$ cat src/rtl/multi_button_event_debouncer.sv
// multi_button_event_debouncer: per-channel sync + debounce, press/release/long/repeat
// detection, and a lowest-channel-first valid/ready event port with sticky overflow.
module multi_button_event_debouncer #(
    parameter int N_CH            = 4,
    parameter int DEBOUNCE_CYCLES = 150000,
    parameter int LONG_CYCLES     = 3000000,
    parameter int REPEAT_CYCLES   = 600000,
    parameter bit REPEAT_EN       = 1'b1,
    parameter bit ACTIVE_LOW      = 1'b1,
    localparam int CH_W = (N_CH > 1) ? $clog2(N_CH) : 1
) (
    input  logic            clk,
    input  logic            rst,
    input  logic [N_CH-1:0] btn_raw,
    output logic [N_CH-1:0] btn_state,
    output logic [N_CH-1:0] btn_pressed,
    output logic [N_CH-1:0] btn_released,
    output logic [N_CH-1:0] btn_long,
    output logic            evt_valid,
    input  logic            evt_ready,
    output logic [CH_W-1:0] evt_ch,
    output logic [1:0]      evt_type,
    output logic            evt_overflow
);
    localparam int DB_W = $clog2(DEBOUNCE_CYCLES + 1);
    localparam int HOLD_MAX = (LONG_CYCLES > REPEAT_CYCLES) ? LONG_CYCLES : REPEAT_CYCLES;
    localparam int TM_W = $clog2(HOLD_MAX + 1);
    localparam int NB = N_CH * 4;
    localparam logic [N_CH-1:0] IDLE_LVL = {N_CH{ACTIVE_LOW}};

    typedef enum logic [1:0] {IDLE, WAIT_LONG, REPEAT, HELD} phase_t;

    logic [N_CH-1:0] sync1_q, sync1_d, sync2_q, sync2_d, level;
    logic [N_CH-1:0] state_q, state_d, pressed_q, pressed_d;
    logic [N_CH-1:0] released_q, released_d, long_q, long_d;
    logic [DB_W-1:0] db_cnt_q [N_CH];
    logic [DB_W-1:0] db_cnt_d [N_CH];
    logic [TM_W-1:0] timer_q [N_CH];
    logic [TM_W-1:0] timer_d [N_CH];
    phase_t          phase_q [N_CH];
    phase_t          phase_d [N_CH];
    logic [NB-1:0]   pending_q, pending_d, set_vec, clr;
    logic            evt_valid_q, evt_valid_d, overflow_q, overflow_d, load;
    logic [CH_W-1:0] evt_ch_q, evt_ch_d;
    logic [1:0]      evt_type_q, evt_type_d;
    int              sel;

    assign level = sync2_q ^ IDLE_LVL;

    always_comb begin
        sync1_d = btn_raw;
        sync2_d = sync1_q;
        state_d = state_q;
        pressed_d = '0;
        released_d = '0;
        long_d = '0;
        set_vec = '0;
        for (int c = 0; c < N_CH; c++) begin
            db_cnt_d[c] = (level[c] == state_q[c]) ? '0 : db_cnt_q[c] + DB_W'(1);
            if (level[c] != state_q[c] && db_cnt_q[c] == DB_W'(DEBOUNCE_CYCLES - 1)) begin
                db_cnt_d[c] = '0;
                state_d[c] = level[c];
                pressed_d[c] = level[c];
                released_d[c] = !level[c];
            end
            phase_d[c] = phase_q[c];
            timer_d[c] = (phase_q[c] == WAIT_LONG || phase_q[c] == REPEAT) ? timer_q[c] + TM_W'(1) : timer_q[c];
            // release takes priority over a LONG/REPEAT expiring on the same edge
            if (released_d[c]) begin
                phase_d[c] = IDLE;
                timer_d[c] = '0;
            end else if (pressed_d[c]) begin
                phase_d[c] = WAIT_LONG;
                timer_d[c] = '0;
            end else if (phase_q[c] == WAIT_LONG && timer_q[c] == TM_W'(LONG_CYCLES - 1)) begin
                long_d[c] = 1'b1;
                timer_d[c] = '0;
                phase_d[c] = REPEAT_EN ? REPEAT : HELD;
            end else if (phase_q[c] == REPEAT && timer_q[c] == TM_W'(REPEAT_CYCLES - 1)) begin
                set_vec[4*c+3] = 1'b1;
                timer_d[c] = '0;
            end
            set_vec[4*c+:3] = {long_d[c], released_d[c], pressed_d[c]};
        end
        sel = 0;
        for (int i = NB - 1; i >= 0; i--)
            if (pending_q[i]) sel = i;
        load = !evt_valid_q || evt_ready;
        clr = (load && |pending_q) ? NB'(1) << sel : '0;
        // a bit set on the edge it is consumed is re-pended rather than flagged as lost
        pending_d = (pending_q & ~clr) | set_vec;
        overflow_d = overflow_q || |(set_vec & pending_q & ~clr);
        evt_valid_d = load ? |pending_q : evt_valid_q;
        evt_ch_d = |clr ? CH_W'(sel / 4) : evt_ch_q;
        evt_type_d = |clr ? 2'(sel % 4) : evt_type_q;
    end

    always_ff @(posedge clk) begin
        if (rst) begin
            sync1_q <= IDLE_LVL;
            sync2_q <= IDLE_LVL;
            state_q <= '0;
            pressed_q <= '0;
            released_q <= '0;
            long_q <= '0;
            db_cnt_q <= '{default: '0};
            timer_q <= '{default: '0};
            phase_q <= '{default: IDLE};
            pending_q <= '0;
            evt_valid_q <= 1'b0;
            overflow_q <= 1'b0;
            evt_ch_q <= '0;
            evt_type_q <= '0;
        end else begin
            sync1_q <= sync1_d;
            sync2_q <= sync2_d;
            state_q <= state_d;
            pressed_q <= pressed_d;
            released_q <= released_d;
            long_q <= long_d;
            db_cnt_q <= db_cnt_d;
            timer_q <= timer_d;
            phase_q <= phase_d;
            pending_q <= pending_d;
            evt_valid_q <= evt_valid_d;
            overflow_q <= overflow_d;
            evt_ch_q <= evt_ch_d;
            evt_type_q <= evt_type_d;
        end
    end

    assign btn_state = state_q;
    assign btn_pressed = pressed_q;
    assign btn_released = released_q;
    assign btn_long = long_q;
    assign evt_valid = evt_valid_q;
    assign evt_ch = evt_ch_q;
    assign evt_type = evt_type_q;
    assign evt_overflow = overflow_q;
endmodule

$ cat config.mk
export PLATFORM = ihp-sg13g2
export DESIGN_NAME = multi_button_event_debouncer
export DESIGN_NICKNAME = d
export VERILOG_FILES = /design/src/rtl/multi_button_event_debouncer.sv
export SDC_FILE = /design/constraint.sdc
export NUM_CORES = 1
export LEC_CHECK = 0
export ABC_CLOCK_PERIOD_IN_PS = 2900
export BUFFER_PORTS_ARGS = -buffer_cell sg13g2_buf_1
export CAP_MARGIN = 20
export CORE_MARGIN = 18
export CORE_UTILIZATION = 36
export DETAILED_ROUTE_END_ITERATION = 6
export GPL_TIMING_DRIVEN = 1
export HOLD_SLACK_MARGIN = 0.15
export PLACE_DENSITY_LB_ADDON = 0.05
export SLEW_MARGIN = 20
export SYNTH_ARGS = -nofsm -noshare
export SYNTH_HDL_FRONTEND = slang
export SYNTH_SLANG_ARGS = --single-unit
$ cat constraint.sdc
create_clock -name clk -period 2.9 [get_ports clk]
set_input_delay 0.29 -clock clk [delete_from_list [all_inputs] [get_ports clk]]
set_output_delay 0.29 -clock clk [all_outputs]
set_load 0.05 [all_outputs]
$ cat ihp-sg13g2_excerpts/config.mk
# Some lines of ihp-sg13g2/config.mk
# The design's config.mk overrides what is set with ?=.
export DONT_USE_CELLS += \
sg13g2_lgcp_1 \
sg13g2_sighold \
sg13g2_slgcp_1 \
sg13g2_dfrbp_2
export CORE_MARGIN ?= 17.5
export PLACE_DENSITY ?= 0.65
export MIN_ROUTING_LAYER    ?= Metal2
export MAX_ROUTING_LAYER    ?= Metal5
$ cat ihp-sg13g2_excerpts/tech.lef
# Some lines of ihp-sg13g2/lef/sg13g2_tech.lef
LAYER Metal1
  TYPE ROUTING ;
  DIRECTION HORIZONTAL ;
  PITCH 0.42 ;
  WIDTH 0.16 ;
END Metal1
LAYER Metal2
  TYPE ROUTING ;
  DIRECTION VERTICAL ;
  PITCH 0.48 ;
  WIDTH 0.20 ;
END Metal2
LAYER Metal3
  TYPE ROUTING ;
  DIRECTION HORIZONTAL ;
  PITCH 0.42 ;
  WIDTH 0.20 ;
END Metal3
LAYER Metal4
  TYPE ROUTING ;
  DIRECTION VERTICAL ;
  PITCH 0.48 ;
  WIDTH 0.20 ;
END Metal4
LAYER Metal5
  TYPE ROUTING ;
  DIRECTION HORIZONTAL ;
  PITCH 0.42 ;
  WIDTH 0.20 ;
END Metal5
# Some lines of ihp-sg13g2/lef/sg13g2_stdcell.lef
SITE CoreSite
  CLASS CORE ;
  SIZE 0.48 BY 3.78 ;
END CoreSite
$ cat ihp-sg13g2_excerpts/setRC.tcl
# Some lines of ihp-sg13g2/setRC.tcl
# Resistance in kohm and capacitance in pF, per um of wire. Final timing uses extracted values instead.
set_layer_rc -layer Metal2 -resistance 2.53519E-03 -capacitance 1.69121E-04
set_layer_rc -layer Metal3 -resistance 1.54329E-03 -capacitance 1.82832E-04
set_layer_rc -layer Metal4 -resistance 6.31424E-04 -capacitance 1.66454E-04
set_layer_rc -layer Metal5 -resistance 6.84051E-04 -capacitance 8.57431E-05
set_wire_rc -signal -resistance 2.07259E-03 -capacitance 1.73072E-04
set_wire_rc -clock -resistance 2.48603E-03 -capacitance 1.44812E-04
$ cat ihp-sg13g2_excerpts/cells.lib
/* Parts of the Liberty data used for synthesis and timing (excerpt, values as in the source).
   Cells: for some kinds of gate, the type with the most instances after synthesis of the first run.
   Some cells of the worst setup path after synthesis of the first run are included. Some of that
   path's arcs have their delay table, in full. Further tables are examples, with their first few
   index points only. Everything else is left out. */
/* ihp-sg13g2/lib/sg13g2_stdcell_typ_1p20V_25C.lib */
library (sg13g2_stdcell_typ_1p20V_25C) {
  delay_model : table_lookup;
  capacitive_load_unit (1,pf);
  leakage_power_unit : "1pW";
  time_unit : "1ns";
  voltage_unit : "1V";
  input_threshold_pct_fall : 50;
  input_threshold_pct_rise : 50;
  nom_temperature : 25;
  nom_voltage : 1.2;
  output_threshold_pct_fall : 50;
  output_threshold_pct_rise : 50;
  slew_lower_threshold_pct_fall : 20;
  slew_lower_threshold_pct_rise : 20;
  slew_upper_threshold_pct_fall : 80;
  slew_upper_threshold_pct_rise : 80;
  operating_conditions (sg13g2_stdcell_typ_1p20V_25C) {
    process : 1;
    temperature : 25;
    voltage : 1.2;
  }
  lu_table_template (TIMING_DELAY_7x7ds1) {
    variable_1 : input_net_transition;
    variable_2 : total_output_net_capacitance;
  }
  power_lut_template (passive_POWER_7x1ds1) {
    variable_1 : input_transition_time;
  }
  cell (sg13g2_buf_1) {
    area : 7.2576;
    cell_leakage_power : 110.317;
    pin (X) {
      direction : "output";
      function : "A";
      max_capacitance : 0.3;
    }
    pin (A) {
      direction : "input";
      capacitance : 0.00226339;
    }
  }
  cell (sg13g2_buf_2) {
    area : 9.072;
    pin (X) {
      direction : "output";
      function : "A";
      max_capacitance : 0.6;
      timing () {
        related_pin : "A";
        timing_sense : positive_unate;
        timing_type : combinational;
        cell_rise (TIMING_DELAY_7x7ds1) {
          index_1 ("0.0186, 0.0966, 0.174, 0.3294, 0.6408, 1.263, 2.5074");
          index_2 ("0.001, 0.0468, 0.078, 0.1296, 0.216, 0.36, 0.6");
          values ( \
            "0.0560683, 0.126202, 0.169967, 0.241918, 0.362315, 0.562233, 0.895548", \
            "0.0935084, 0.164723, 0.20844, 0.280341, 0.400506, 0.601202, 0.934418", \
            "0.117733, 0.190429, 0.234213, 0.306203, 0.42641, 0.626761, 0.960431", \
            "0.152792, 0.229717, 0.272788, 0.344359, 0.46425, 0.664215, 0.997503", \
            "0.200937, 0.287749, 0.330368, 0.401223, 0.520785, 0.719891, 1.05289", \
            "0.26609, 0.368462, 0.411913, 0.48229, 0.601108, 0.800279, 1.13212", \
            "0.354724, 0.48041, 0.528316, 0.600564, 0.719995, 0.917843, 1.24889" \
          );
        }
      }
    }
    pin (A) {
      direction : "input";
      capacitance : 0.00261926;
    }
  }
  cell (sg13g2_dfrbpq_1) {
    area : 48.9888;
    cell_leakage_power : 510.516;
    pin (Q) {
      direction : "output";
      function : "IQ";
      max_capacitance : 0.3;
    }
    pin (CLK) {
      direction : "input";
      capacitance : 0.00276968;
      internal_power () {
        rise_power (passive_POWER_7x1ds1) {
          index_1 ("0.0186, 0.0966, 0.174");
          values ( \
            "0.0110468, 0.0106605, 0.0106869" \
          );
        }
      }
    }
    pin (D) {
      direction : "input";
      capacitance : 0.00141962;
    }
    pin (RESET_B) {
      direction : "input";
      capacitance : 0.00508666;
    }
    ff (IQ,IQN) {
      clear : "RESET_B'";
      clocked_on : "CLK";
      next_state : "D";
    }
  }
  cell (sg13g2_nand2_1) {
    area : 7.2576;
    cell_leakage_power : 81.2456;
    pin (Y) {
      direction : "output";
      function : "!(A*B)";
      max_capacitance : 0.3;
    }
    pin (A) {
      direction : "input";
      capacitance : 0.00288593;
    }
    pin (B) {
      direction : "input";
      capacitance : 0.00297812;
    }
  }
  cell (sg13g2_nand4_1) {
    area : 10.8864;
    pin (Y) {
      direction : "output";
      function : "!(A*B*C*D)";
      max_capacitance : 0.3;
      timing () {
        related_pin : "D";
        timing_sense : negative_unate;
        timing_type : combinational;
        cell_fall (TIMING_DELAY_7x7ds1) {
          index_1 ("0.0186, 0.0966, 0.174, 0.3294, 0.6408, 1.263, 2.5074");
          index_2 ("0.001, 0.0234, 0.039, 0.0648, 0.108, 0.18, 0.3");
          values ( \
            "0.0829563, 0.26089, 0.383439, 0.585524, 0.924268, 1.4886, 2.429", \
            "0.108794, 0.289985, 0.412895, 0.615797, 0.954387, 1.51909, 2.45905", \
            "0.1265, 0.313436, 0.436884, 0.639755, 0.978807, 1.54337, 2.48389", \
            "0.15249, 0.354015, 0.480567, 0.684932, 1.02435, 1.58912, 2.53059", \
            "0.187634, 0.422377, 0.557601, 0.77073, 1.11463, 1.68012, 2.62139", \
            "0.228723, 0.531543, 0.685669, 0.918641, 1.28188, 1.86062, 2.80524", \
            "0.284925, 0.693449, 0.885356, 1.15815, 1.56272, 2.18255, 3.1595" \
          );
        }
      }
    }
    pin (A) {
      direction : "input";
      capacitance : 0.00287103;
    }
    pin (B) {
      direction : "input";
      capacitance : 0.00301034;
    }
    pin (C) {
      direction : "input";
      capacitance : 0.00302907;
    }
    pin (D) {
      direction : "input";
      capacitance : 0.00299934;
    }
  }
  cell (sg13g2_nor2_1) {
    area : 7.2576;
    cell_leakage_power : 82.9235;
    pin (Y) {
      direction : "output";
      function : "!(A+B)";
      max_capacitance : 0.3;
    }
    pin (A) {
      direction : "input";
      capacitance : 0.00304068;
    }
    pin (B) {
      direction : "input";
      capacitance : 0.00291906;
    }
  }
  cell (sg13g2_nor3_2) {
    area : 16.3296;
    pin (Y) {
      direction : "output";
      function : "!(A+B+C)";
      max_capacitance : 0.6;
      timing () {
        related_pin : "B";
        timing_sense : negative_unate;
        timing_type : combinational;
        cell_rise (TIMING_DELAY_7x7ds1) {
          index_1 ("0.0186, 0.0966, 0.174, 0.3294, 0.6408, 1.263, 2.5074");
          index_2 ("0.001, 0.0468, 0.078, 0.1296, 0.216, 0.36, 0.6");
          values ( \
            "0.0646975, 0.269395, 0.406645, 0.633352, 1.01275, 1.64505, 2.69874", \
            "0.0892436, 0.298488, 0.43628, 0.663492, 1.04352, 1.67575, 2.72967", \
            "0.103805, 0.324675, 0.46273, 0.689967, 1.07028, 1.70316, 2.75697", \
            "0.121817, 0.374676, 0.516109, 0.744561, 1.12484, 1.75806, 2.81241", \
            "0.144463, 0.459076, 0.61494, 0.853322, 1.23753, 1.87139, 2.92623", \
            "0.178861, 0.584793, 0.771326, 1.04058, 1.44919, 2.09473, 3.1501", \
            "0.233236, 0.762208, 1.00207, 1.33103, 1.8054, 2.50736, 3.5984" \
          );
        }
      }
    }
    pin (A) {
      direction : "input";
      capacitance : 0.00575969;
    }
    pin (B) {
      direction : "input";
      capacitance : 0.0057518;
    }
    pin (C) {
      direction : "input";
      capacitance : 0.00557185;
    }
  }
  cell (sg13g2_xor2_1) {
    area : 14.5152;
    cell_leakage_power : 184.817;
    pin (X) {
      direction : "output";
      function : "(A^B)";
      max_capacitance : 0.3;
    }
    pin (A) {
      direction : "input";
      capacitance : 0.00574527;
    }
    pin (B) {
      direction : "input";
      capacitance : 0.00513561;
    }
  }
}
# Word-level counts from Yosys, hierarchy flattened
# Cells that the tools add are included.
# totals
ff_bits,214
in_bits,7
output_inout_bits,22
word_cells,184
# op_classes
n_addsub,9
eq_ne,28
shift,1
mux,61
n_bitwise,7
reduce_logical,48
# op_table
cell,n
$mux W32,15
$add A22 B1 Y22 const B,4
$eq A22 B20 Y1 const B,4
$eq A22 B22 Y1 const B,4
$add A18 B1 Y18 const B,4
$eq A18 B18 Y1 const B,4
$and A16 B16 Y16,3
$reduce_or A16 Y1,3
$mux W1,44
$shl A1 B32 Y16 const A,1
$reduce_or A3 Y1,8
$reduce_or A5 Y1,4
$mux W16,1
$not A16 Y16,1
$or A16 B16 Y16,1
$logic_and A1 B1 Y1,13
$reduce_or A2 Y1,5
$eq A2 B1 Y1 const B,4
$eq A2 B2 Y1 const B,4
$reduce_bool A2 Y1,4
$logic_or A1 B1 Y1,6
$logic_not A1 Y1,5
$eq A1 B1 Y1,4
$mux W4,1
other kinds (4),7

# Depth between registers and ports, before layout
# Gate-level depths: netlist of the first run.
# logic_depth
ltp_word,22
depth_mapped,11

# Worst setup path after synthesis of the first run
# No wires, ideal clock.
# synth_timing
path_type,register -> register
from,register timer_q[45] (netlist name)
to,register timer_q[65] (netlist name)
setup_ps,120
t_arrival_ps,1465
path_slack_ps,1314
stages_incl_launch_ff,11
synth_period_minus_slack_ps,1586
cell_sequence,dfrbpq_1 -> and4_1 -> and2_1 -> buf_4 -> and4_1 -> buf_2 -> nand4_1 -> nor3_2 -> nand3_1 -> xor2_1 -> nor2_2
# synth_between
elab_chain_cells,3
# synth_lines
element,line_no,source
start: declaration,38,logic [TM_W-1:0] timer_q [N_CH];
start signal: assignment,122,timer_q <= timer_d;
"parallel branches: the longest is 3 deep, another holds $add A22 B1 Y22",--,
# Parallel ways; which one is timed is not known.
# A chain may end at the register's enable or synchronous reset.

# Final worst setup path of the first run
# layout_timing
from,register db_cnt_q[18] (netlist name)
to,register timer_q[28] (netlist name)
# layout_between
elab_chain_cells,4
# layout_lines
element,line_no,source
start: declaration,36,logic [DB_W-1:0] db_cnt_q [N_CH];
start signal: assignment,121,db_cnt_q <= db_cnt_d;
$eq A18 B18 Y1 *,60,if (level[c] != state_q[c] && db_cnt_q[c] == DB_W'(DEBOUNCE_CYCLES - 1)) begin
$logic_and A1 B1 Y1 *,60,
$mux W1,60,
$reduce_or A5 Y1 (no source line) *,--,
# Every way passes the cells marked *; elsewhere a longest branch is shown, timed or not.

# The excerpt's cells in the synthesized netlist of the first run
# synth_cells_by_type
cell_type,n,total_area_um2
nor2_1,216,1567.6
dfrbpq_1,214,10483.6
xor2_1,90,1306.4
nand2_1,85,616.9
buf_1,50,362.9
nand4_1,38,413.7
buf_2,16,145.2
nor3_2,1,16.3
types not in the excerpt (25),426,4530.4
all cells,1136,19443.0

# Slew, load and delay along the worst setup path after synthesis of the first run
# No wires, ideal clock.
# synth_path_start
path_type,register -> register
launch_clock_arrival_ns,0.0000
# synth_arcs
cell_type,pins,edge_in_out,input_slew_ns,fanout,load_pF,cell_delay_ns,out_arrival_ns
dfrbpq_1,CLK->Q,rise->rise,0.0000,4,0.0140,0.1852,0.1852
and4_1,B->X,rise->rise,0.0672,2,0.0057,0.1634,0.3486
and2_1,A->X,rise->rise,0.0494,1,0.0039,0.0878,0.4364
buf_4,A->X,rise->rise,0.0314,5,0.0164,0.0904,0.5268
and4_1,C->X,rise->rise,0.0343,1,0.0027,0.1476,0.6743
buf_2,A->X,rise->rise,0.0380,4,0.0144,0.0860,0.7603
nand4_1,D->Y,rise->fall,0.0417,4,0.0221,0.2594,1.0197
nor3_2,B->Y,fall->rise,0.2716,3,0.0113,0.1693,1.1890
nand3_1,C->Y,rise->fall,0.1336,1,0.0050,0.1173,1.3063
xor2_1,B->X,fall->fall,0.0741,1,0.0055,0.1155,1.4218
nor2_2,B->Y,fall->rise,0.0613,1,0.0014,0.0437,1.4655
# synth_capture
t_arrival_ns,1.4655
required_ns,2.7797
path_slack_ns,1.3142

==> results of run 1 <==
through the flow:
| stage | hold slack (ns) | power [uW] |
|---|---|---|
| floorplan | 0.266 | 4090 |
| global placement | 0.268 | 4100 |
| detailed placement | 0.276 | 4100 |
| CTS | 0.176 | 6490 |
| global route | 0.175 | 6610 |
| finish | 0.182 | 6430 |
worst paths after layout:
check               start          end  slack, ns
min            btn_raw[3]   sync1_q[3]       0.18
min reg2reg    sync1_q[3]   sync2_q[3]       0.28
max reg2reg  db_cnt_q[18]  timer_q[28]       1.00
max          db_cnt_q[18]  timer_q[28]       1.00
layer usage:
metal / wire (um) / share of wire (%) / global-route usage (%) / vias to the layer above
Metal5: 0 / 0 / 0 / -
Metal4: 191 / 0.66 / 0 / 0
Metal3: 13000 / 45 / 8.92 / 41
Metal2: 15700 / 54 / 12.9 / 3142
Metal1: - / - / - / 4177
synthesized netlist by cell type (all sizes together):
cell type  count
and3           9
xnor2         74
nor4          30
nor2         221
nand3b         5
a221oi         4
and4          18
nand2         85
or4            9
and2          32
or3            2
buf           67
xor2          90
a21oi         27
a22oi          4
tiehi          1
o21ai         23
inv           35
dfrbpq       214
nor3          20
nand3         50
a21o           4
nor2b         23
or2           21
nand4         38
nand2b        30
kinds of logic (layout without fill, tap and decap cells):
| group | after synthesis | after routing |
|---|---|---|
| AOI/OAI and AO/OA | 62 | 62 |
| DFF | 214 | 214 |
| xor gates and xnor gates | 164 | 164 |
| other | 1 | 214 |
| and+or+nand+nor | 593 | 593 |
| buffers and inverters | 102 | 129 |
flip-flops by register name, summed over array words and instances (netlist names):
name / cells
btn_state: 4
phase_q: 8
timer_q: 88
sync2_q: 4
evt_overflow: 1
evt_valid: 1
btn_long: 4
sync1_q: 4
db_cnt_q: 72
btn_released: 4
evt_ch: 2
evt_type: 2
pending_q: 16
btn_pressed: 4
power groups by stage:
| stage | Clock, uW | Combinational [uW] | Sequential (uW) |
|---|---|---|---|
| floorplan | 0 | 56.1 | 4030 |
| global route | 2530 | 87.4 | 4000 |
| detailed placement | 0 | 69.7 | 4030 |
| CTS | 2430 | 72.3 | 4000 |
| global placement | 0 | 70.1 | 4030 |
| finish | 2360 | 73.7 | 4000 |
what timing repair did:
item | CTS | global route
endpoints found under the setup margin | 0 | 0
endpoints found under the hold margin | 3 | 0
hold buffers | 3 | 0
gates resized for setup | 0 | 0
cell type report:
class / instances / area [um2]
clock buffer: 33 / 1390
clock inverter: 1 / 7.26
fill: 3320 / 31100
inverter: 35 / 191
multi-input combinational: 819 / 8240
sequential: 214 / 10500
tie: 214 / 1550
timing repair buffer: 60 / 463
==> reports/qor.json, run 1 <==
{
  "run_status": {
    "status": "completed"
  },
  "setup_path": {
    "cell_by_cell_trace_of_the_critical_path": "nand3_1, nor2_1, nand3_1, nor4_2, nor2_1, nand2_1, buf_1, buf_1, nor2_1",
    "critPathMostFrequentCell": "nor2_1",
    "path_delay_family": "simple AND/OR/NAND/NOR gates",
    "worstRegToRegCells": 9,
    "timing.critical_path.buf_inv": 2,
    "max_stage_delay_ns": 0.29,
    "worstSetupPathDepth": 9,
    "timing.critical_path.from_type": "flop",
    "slowest_stage": "nor4_2",
    "crit_required_ns": 3.08,
    "crit_arrival_ns": 2.08,
    "cp-end-kind": "flop",
    "path_max_fanout": 8,
    "crit_type": "flop to flop"
  },
  "global_routing": {
    "grt_max_degree": 9,
    "first_global_vias": 7690,
    "grt_util_all_layers_pct": 5.36,
    "grt_first_pass_wirelength_mm": 47.2,
    "initial_antenna_violation_count": 0,
    "globalRoute.totalOverflow": 0
  },
  "final_layout": {
    "post_layout_nonfiller_instances": 1376,
    "final_cell_mix": "nor2_1 (216), dfrbpq_1 (214), tiehi (214)",
    "utilization_pct": 41.8,
    "final_instance_area_um2": 22300,
    "fin_nets": 1383,
    "insertedDiodeCount": 0,
    "area_delta_synth_final_pct": 14.8,
    "share_of_post_route_cells_with_drive_strength_above_1_pct": 3.56,
    "most_frequent_standard_cell_in_the_layout_excluding_fill_and_tap_cells": "nor2_1"
  },
  "timing": {
    "clock_skew_ns": 0.00662,
    "timing.final.ws_setup_ns": 1.00,
    "period_share_pct": 65.5,
    "timing.fmax_mhz": 526,
    "report.final.hold_viol_count": 0,
    "fin_setup_tns_ns": 0,
    "drv_fanout": 0,
    "setup_repair_after_global_routing_missed_its_margin": "no",
    "setup_viol": 0,
    "finalWorstPathRequiredPeriod_ns": 1.90,
    "worst-slew-pin-transition_ns": 0.459,
    "worst_rel_slew_slack_pct": 81.7,
    "finalMaxSlewViolations": 0
  },
  "clocking": {
    "buffer_type_at_the_clock_tree_root": "buf_8",
    "cts_made_buffers": 32,
    "clkTransAtPathRegs_ns": 0.03,
    "cts.repair_timing.setup_buffer_count": 0,
    "tritoncts": "built",
    "tritoncts_num_sinks": 214,
    "clk_path_buf_depth": 3,
    "clk_latency_ns": 0.30,
    "clock_tree.htree_level_count": 2
  },
  "pwr": {
    "share_of_total_power_in_combinational_logic_pct": 1.1,
    "internal_power_uw": 5530,
    "clockPowerShare_pct": 36.7,
    "power-per-cell-area_nw_per_um2": 288,
    "power.share.sequential_pct": 62.2,
    "ir_drop_mv": 4.32,
    "switching_fraction_of_total_power_pct": 14.0,
    "power.leakage_uw": 2.02,
    "total_switching_power_uw": 899
  },
  "detailed_routing": {
    "postRouteAntennaNets": 0,
    "finalWirelength_mm": 28.9,
    "routed_wire_length_per_instance_um": 21.0,
    "detailedRoute.firstIterationViolations": 276,
    "detailroute.via_count": 7360,
    "detail_route.drc_violations": 0,
    "routed_via_density": 5.35,
    "detailedRoute.firstPassIterationCount": 5
  },
  "yosys": {
    "yosysWarnings": 1,
    "dominant_combinational_cell_family_by_area_after_synthesis": "simple AND/OR/NAND/NOR gates",
    "synth.yosys.seq_area_share_pct": 53.9,
    "yosys.cell_types.count": 33,
    "syn_inst": 1136,
    "syn-cell-area_um2": 19400,
    "synthSimpleGateAreaFrac_pct": 27.0,
    "synthTopCellsByArea": "dfrbpq_1 (54%), nor2_1 (8.1%), xor2_1 (6.7%), xnor2_1 (5.5%), nand2_1 (3.2%)",
    "synth_top_area_cell": "dfrbpq_1",
    "synth-compound-area-share_pct": 3.12,
    "post-synth-top-area-fraction_pct": 53.9,
    "synthesis.area_per_instance_um2": 17.1,
    "synth_xor_xnor_area_share_pct": 12.2,
    "muxShareOfSynthArea_pct": 0,
    "synth.ff_latch_count": 214
  },
  "placement": {
    "placedCellCount": 1339,
    "detailed_place.area_um2": 20900,
    "dp_hpwl_mm": 22.1,
    "pre_cts_ws_ns": 0.958,
    "portBuffers": 28,
    "finalWeightedCongestion": 0.452
  },
  "floorplanning": {
    "placementRows": 61,
    "area_of_the_die_um2": 72000,
    "floorplan.die.height_um": 268,
    "floorplan.initialDensity_pct": 36.4,
    "num_io_pins": 29,
    "die_width_um": 268,
    "tap_cells": 0,
    "core_area_um2": 53500
  },
  "flow_run": {
    "maxCapViolations": 0
  },
  "hold_path": {
    "worst_hold_path_type": "input pin to flop",
    "hold_depth": 2
  }
}
No activity file was read; power rests on OpenSTA's default activity.
==> inputs of run 2 (changes only) <==
ABC_CLOCK_PERIOD_IN_PS = 1800   (was 2900)
clock period = 1.8 ns   (was 2.9 ns; I/O delays follow)
==> reports/qor.json, run 2 (synthesized netlist as in run 1, its figures left out) <==
{
  "detailed_routing": {
    "routedLengthmetal2_mm": 16.2,
    "metal3RoutedLength_mm": 13.1,
    "postRouteAntennaNets": 0,
    "wl_metal4_um": 207,
    "routed_via_density": 5.29,
    "detailedRoute.firstIterationViolations": 215,
    "detail_route.drc_violations": 0,
    "routed_wire_length_per_instance_um": 21.0,
    "detailroute.via_count": 7448,
    "detailedRoute.firstPassIterationCount": 4,
    "finalWirelength_mm": 29.5
  },
  "timing": {
    "finalMaxSlewViolations": 0,
    "timing.fmax_mhz": 607,
    "setup_viol": 0,
    "finalWorstPathRequiredPeriod_ns": 1.65,
    "period_share_pct": 91.5,
    "setup_repair_after_global_routing_missed_its_margin": "yes",
    "worst_rel_slew_slack_pct": 88.2,
    "clock_skew_ns": 0.0100,
    "drv_fanout": 0,
    "timing.final.ws_setup_ns": 0.153,
    "worst_hold_slack_ns": 0.251,
    "worst-slew-pin-transition_ns": 0.295,
    "report.final.hold_viol_count": 0
  },
  "clocking": {
    "clk_path_buf_depth": 3,
    "buffer_type_at_the_clock_tree_root": "buf_8",
    "clkTransAtPathRegs_ns": 0.03,
    "tritoncts_num_sinks": 214,
    "cts_made_buffers": 32,
    "clk_latency_ns": 0.31,
    "tritoncts": "built",
    "clock_tree.htree_level_count": 2
  },
  "final_layout": {
    "regMostFlops": "timer_q",
    "top_regs": "timer_q: 88 flops, db_cnt_q: 72 flops, pending_q: 16 flops",
    "insertedDiodeCount": 0,
    "fin_nets": 1414,
    "post_layout_nonfiller_instances": 1407,
    "share_of_post_route_cells_with_drive_strength_above_1_pct": 4.19,
    "final_cell_mix": "nor2_1 (216), dfrbpq_1 (214), tiehi (214)",
    "area_delta_synth_final_pct": 16.2,
    "largest_register_ffs": 88,
    "most_frequent_standard_cell_in_the_layout_excluding_fill_and_tap_cells": "nor2_1"
  },
  "setup_path": {
    "critPathMostFrequentCell": "xor2_1",
    "cell_by_cell_trace_of_the_critical_path": "xor2_1, and2_1, and4_1, nand4_1, buf_1, nor3_2, nand3_1, xor2_1, nor2_2",
    "path_max_fanout": 5,
    "slowest_stage": "and4_1",
    "max_stage_delay_ns": 0.23,
    "cp-end-kind": "flop",
    "timing.critical_path.from_type": "flop",
    "crit_required_ns": 1.98,
    "crit_arrival_ns": 1.82,
    "timing.critical_path.buf_inv": 1,
    "path_delay_family": "simple AND/OR/NAND/NOR gates",
    "crit_type": "flop to flop"
  },
  "pwr": {
    "total_switching_power_uw": 1470,
    "power.leakage_uw": 2.01,
    "power.share.sequential_pct": 62.0,
    "ir_drop_mv": 9.10,
    "share_of_total_power_in_combinational_logic_pct": 1.2,
    "power-per-cell-area_nw_per_um2": 460,
    "p_total_uw": 10400,
    "switching_fraction_of_total_power_pct": 14.2,
    "internal_power_uw": 8910,
    "clockPowerShare_pct": 36.8
  },
  "placement": {
    "dp_hpwl_mm": 22.5,
    "pre_cts_ws_ns": 0.0451,
    "finalWeightedCongestion": 0.455,
    "placedCellCount": 1363,
    "portBuffers": 28
  },
  "flow_run": {
    "maxCapViolations": 0
  },
  "global_routing": {
    "grt_first_pass_wirelength_mm": 48.4,
    "first_global_vias": 7955,
    "initial_antenna_violation_count": 0,
    "grt_util_all_layers_pct": 5.47,
    "grt_max_degree": 9,
    "globalRoute.totalOverflow": 0
  },
  "floorplanning": {
    "die_width_um": 268,
    "core_area_um2": 53500,
    "num_io_pins": 29,
    "floorplan.die.height_um": 268,
    "tap_cells": 0,
    "area_of_the_die_um2": 72000,
    "floorplan.initialDensity_pct": 36.4,
    "placementRows": 61
  },
  "run_status": {
    "status": "completed"
  },
  "hold_path": {
    "worst_hold_path_type": "input pin to flop"
  }
}
## run 2: changes by cell type in the layout (fill, tap and decap cells not counted), sizes merged
| cell | before | now |
|---|---|---|
| buf | 90 | 119 |
| dlygate4sd3 | 3 | 5 |
## run 2: metrics by stage
step                instance area [um2]   TNS [ns]  util [%]
CTS                               22500          0      42.2
floorplan                         21000          0         -
detailed placement                21100          0      39.4
finish                            22600          0      42.3
global placement                  21100          0      39.4
global route                      22600  -0.000540      42.3
## run 2: area by class of cell
type | count | area (um2)
Clock buffer | 33 | 1390
Multi-Input combinational cell | 819 | 8250
Tie cell | 214 | 1550
Sequential cell | 214 | 10500
Clock inverter | 1 | 7.26
Timing Repair Buffer | 91 | 726
Inverter | 35 | 191
Fill cell | 3282 | 30900
## run 2: layer usage
layer   up-vias  GRT usage, %  share of wire [%]
Metal5        -             0                  0
Metal4        0             0               0.70
Metal3       45          9.03                 44
Metal2     3172          13.3                 55
Metal1     4231             -                  -
## run 2: worst register-to-register path, delay by kind of cell (launching register included)
| family | cells | stage delay (ns) |
|---|---|---|
| XOR/XNOR | 2 | 0.31 |
| AND/OR/NAND/NOR | 6 | 0.85 |
| flip-flops | 1 | 0.22 |
| buffers and inverters | 1 | 0.14 |
## run 2: path summary, 6_finish.rpt
check	from	to	slack [ns]	depth (start not counted)
worst max register to register	phase_q[4]	timer_q[65]	0.15	9
worst min-delay path	evt_ready	evt_ch[0]	0.25	4
worst min register to register	sync1_q[0]	sync2_q[0]	0.28	1
worst max-delay path	phase_q[4]	timer_q[65]	0.15	9
## run 2: power groups by stage
stage                     logic [uW]  registers (uW)  clock network [uW]
after floorplan                 90.3            6490                   0
after global placement           118            6500                   0
after CTS                        125            6440                3920
after global routing             150            6440                4100
final                            126            6440                3820
after detailed placement         118            6500                   0
## run 2: repair_timing
action	CTS	global route
hold buffers	5	0
setup buffers	0	5
endpoints found under the setup margin	0	30
hold endpoints to repair	5	0
gates resized for setup	0	2
==> inputs of run 3 (changes only) <==
CORE_UTILIZATION = 45   (was 36)
==> reports/qor.json, run 3 (synthesized netlist as in run 1, its figures left out) <==
{
  "clocking": {
    "clkTransAtPathRegs_ns": 0.03,
    "tritoncts": "built",
    "clock_tree.htree_level_count": 2,
    "clk_latency_ns": 0.30,
    "buffer_type_at_the_clock_tree_root": "buf_8",
    "tritoncts_num_sinks": 214,
    "cts_made_buffers": 32,
    "clk_path_buf_depth": 3
  },
  "placement": {
    "portBuffers": 28,
    "dp_hpwl_mm": 21.2,
    "finalWeightedCongestion": 0.456,
    "pre_cts_ws_ns": 0.112
  },
  "global_routing": {
    "initial_antenna_violation_count": 0,
    "first_global_vias": 7758,
    "grt_max_degree": 9,
    "grt_first_pass_wirelength_mm": 46.5,
    "globalRoute.totalOverflow": 0,
    "grt_util_all_layers_pct": 6.37
  },
  "detailed_routing": {
    "finalWirelength_mm": 27.8,
    "detail_route.drc_violations": 0,
    "routed_wire_length_per_instance_um": 19.9,
    "detailedRoute.firstIterationViolations": 281,
    "detailroute.via_count": 7362,
    "routed_via_density": 5.27,
    "detailedRoute.firstPassIterationCount": 4,
    "postRouteAntennaNets": 0
  },
  "timing": {
    "timing.fmax_mhz": 624,
    "finalWorstPathRequiredPeriod_ns": 1.60,
    "setup_viol": 0,
    "period_share_pct": 89.0,
    "worst-slew-pin-transition_ns": 0.383,
    "clock_skew_ns": 0.00495,
    "worst_rel_slew_slack_pct": 84.7,
    "finalMaxSlewViolations": 0,
    "report.final.hold_viol_count": 0,
    "timing.final.ws_setup_ns": 0.198,
    "fin_setup_tns_ns": 0,
    "setup_repair_after_global_routing_missed_its_margin": "no",
    "drv_fanout": 0
  },
  "run_status": {
    "status": "completed"
  },
  "final_layout": {
    "share_of_post_route_cells_with_drive_strength_above_1_pct": 4.37,
    "area_delta_synth_final_pct": 15.9,
    "insertedDiodeCount": 0,
    "fin_nets": 1404,
    "regMostFlops": "timer_q",
    "fillers": 2373,
    "top_regs": "timer_q: 88 flops, db_cnt_q: 72 flops, pending_q: 16 flops",
    "largest_register_ffs": 88,
    "multiInputGateArea_um2": 8250,
    "most_frequent_standard_cell_in_the_layout_excluding_fill_and_tap_cells": "nor2_1",
    "sequential_cell_area_um2": 10500,
    "final_cell_mix": "nor2_1 (216), dfrbpq_1 (214), tiehi (214)"
  },
  "setup_path": {
    "cp-endpoint": "timer_q[62]",
    "reg2reg_slack_ns": 0.20,
    "worstRegToRegCells": 9,
    "crit_arrival_ns": 1.78,
    "path_max_fanout": 5,
    "crit_type": "flop to flop",
    "r2r_end": "timer_q[62]",
    "timing.rr.start": "phase_q[4]",
    "cp-end-kind": "flop",
    "timing.critical_path.from_type": "flop",
    "crit_required_ns": 1.98,
    "cp-startpoint": "phase_q[4]"
  },
  "pwr": {
    "ir_drop_mv": 7.85,
    "p_total_uw": 10400,
    "power-per-cell-area_nw_per_um2": 460,
    "power.leakage_uw": 1.33
  },
  "floorplanning": {
    "area_of_the_die_um2": 59500,
    "core_area_um2": 42300,
    "floorplan.die.height_um": 244,
    "placementRows": 54,
    "die_width_um": 244,
    "tap_cells": 0,
    "floorplan.initialDensity_pct": 45.9,
    "num_io_pins": 29
  },
  "hold_path": {
    "worst_hold_path_type": "input pin to flop"
  },
  "flow_run": {
    "maxCapViolations": 0
  }
}
run 3: changes by cell type in the layout (fill, tap and decap cells not counted):
cell	previous run	this run
buf_2	7	8
buf_1	78	66
dlygate4sd3_1	5	4
and4_1	16	17
buf_4	1	3
and4_2	2	1
run 3: power by group:
part,internal [uW],switching (uW)
combinational,25.4,97.3
clock,2450,1340
sequential,6440,5.36
run 3: how the worst min path moves through the flow:
stage | start | end | slack (ns) | depth (start not counted)
5_1_grt | rst | pending_q[5] | 0.20 | 2
3_3_place_gp | sync1_q[3] | sync2_q[3] | 0.27 | 1
2_1_floorplan | sync1_q[0] | sync2_q[0] | 0.27 | 1
3_5_place_dp | sync1_q[1] | sync2_q[1] | 0.27 | 1
6_report | rst | pending_q[5] | 0.18 | 2
4_1_cts | rst | pending_q[5] | 0.19 | 2
run 3: timing repair:
item	in CTS	in global routing
resized for setup	0	1
setup buffers	0	6
hold endpoints to repair	4	0
setup endpoints to repair	0	29
hold buffers	4	0
run 3: cell type report:
cell class | count | area share (%)
flip-flops and latches | 214 | 46.5
multi-input cells | 819 | 36.6
tie cells | 214 | 6.89
clock buffers | 33 | 6.16
repair buffers | 81 | 2.93
inverters | 35 | 0.845
clock inverters | 1 | 0.0322
run 3: worst max-delay path: stages, from the launching register on:
cell      delay [ns]
dfrbpq_1        0.21
xor2_1          0.16
and2_1          0.18
and4_1          0.22
nand4_1         0.20
buf_1           0.15
nor2_2          0.10
nand3_1         0.11
xor2_1          0.11
nor2_1          0.05
run 3: layer usage:
metal	part of all wire, %	wire (um)	track usage, %	vias to the layer above
Metal1	-	-	-	4210
Metal2	54	15100	15.3	3109
Metal3	45	12600	10.6	43
Metal4	0.62	173	0	0
Metal5	0	0	0	-
run 3: per-stage QoR:
step	std cells	utilization, %	hold WS (ns)	instance area, um2
final	1397	53.2	0.181	22500
after global routing	1397	53.2	0.203	22500
after CTS	1391	53.1	0.188	22500
after detailed placement	1353	49.6	0.271	21000
after global placement	1353	49.6	0.269	21000
after floorplan	1349	-	0.266	21000
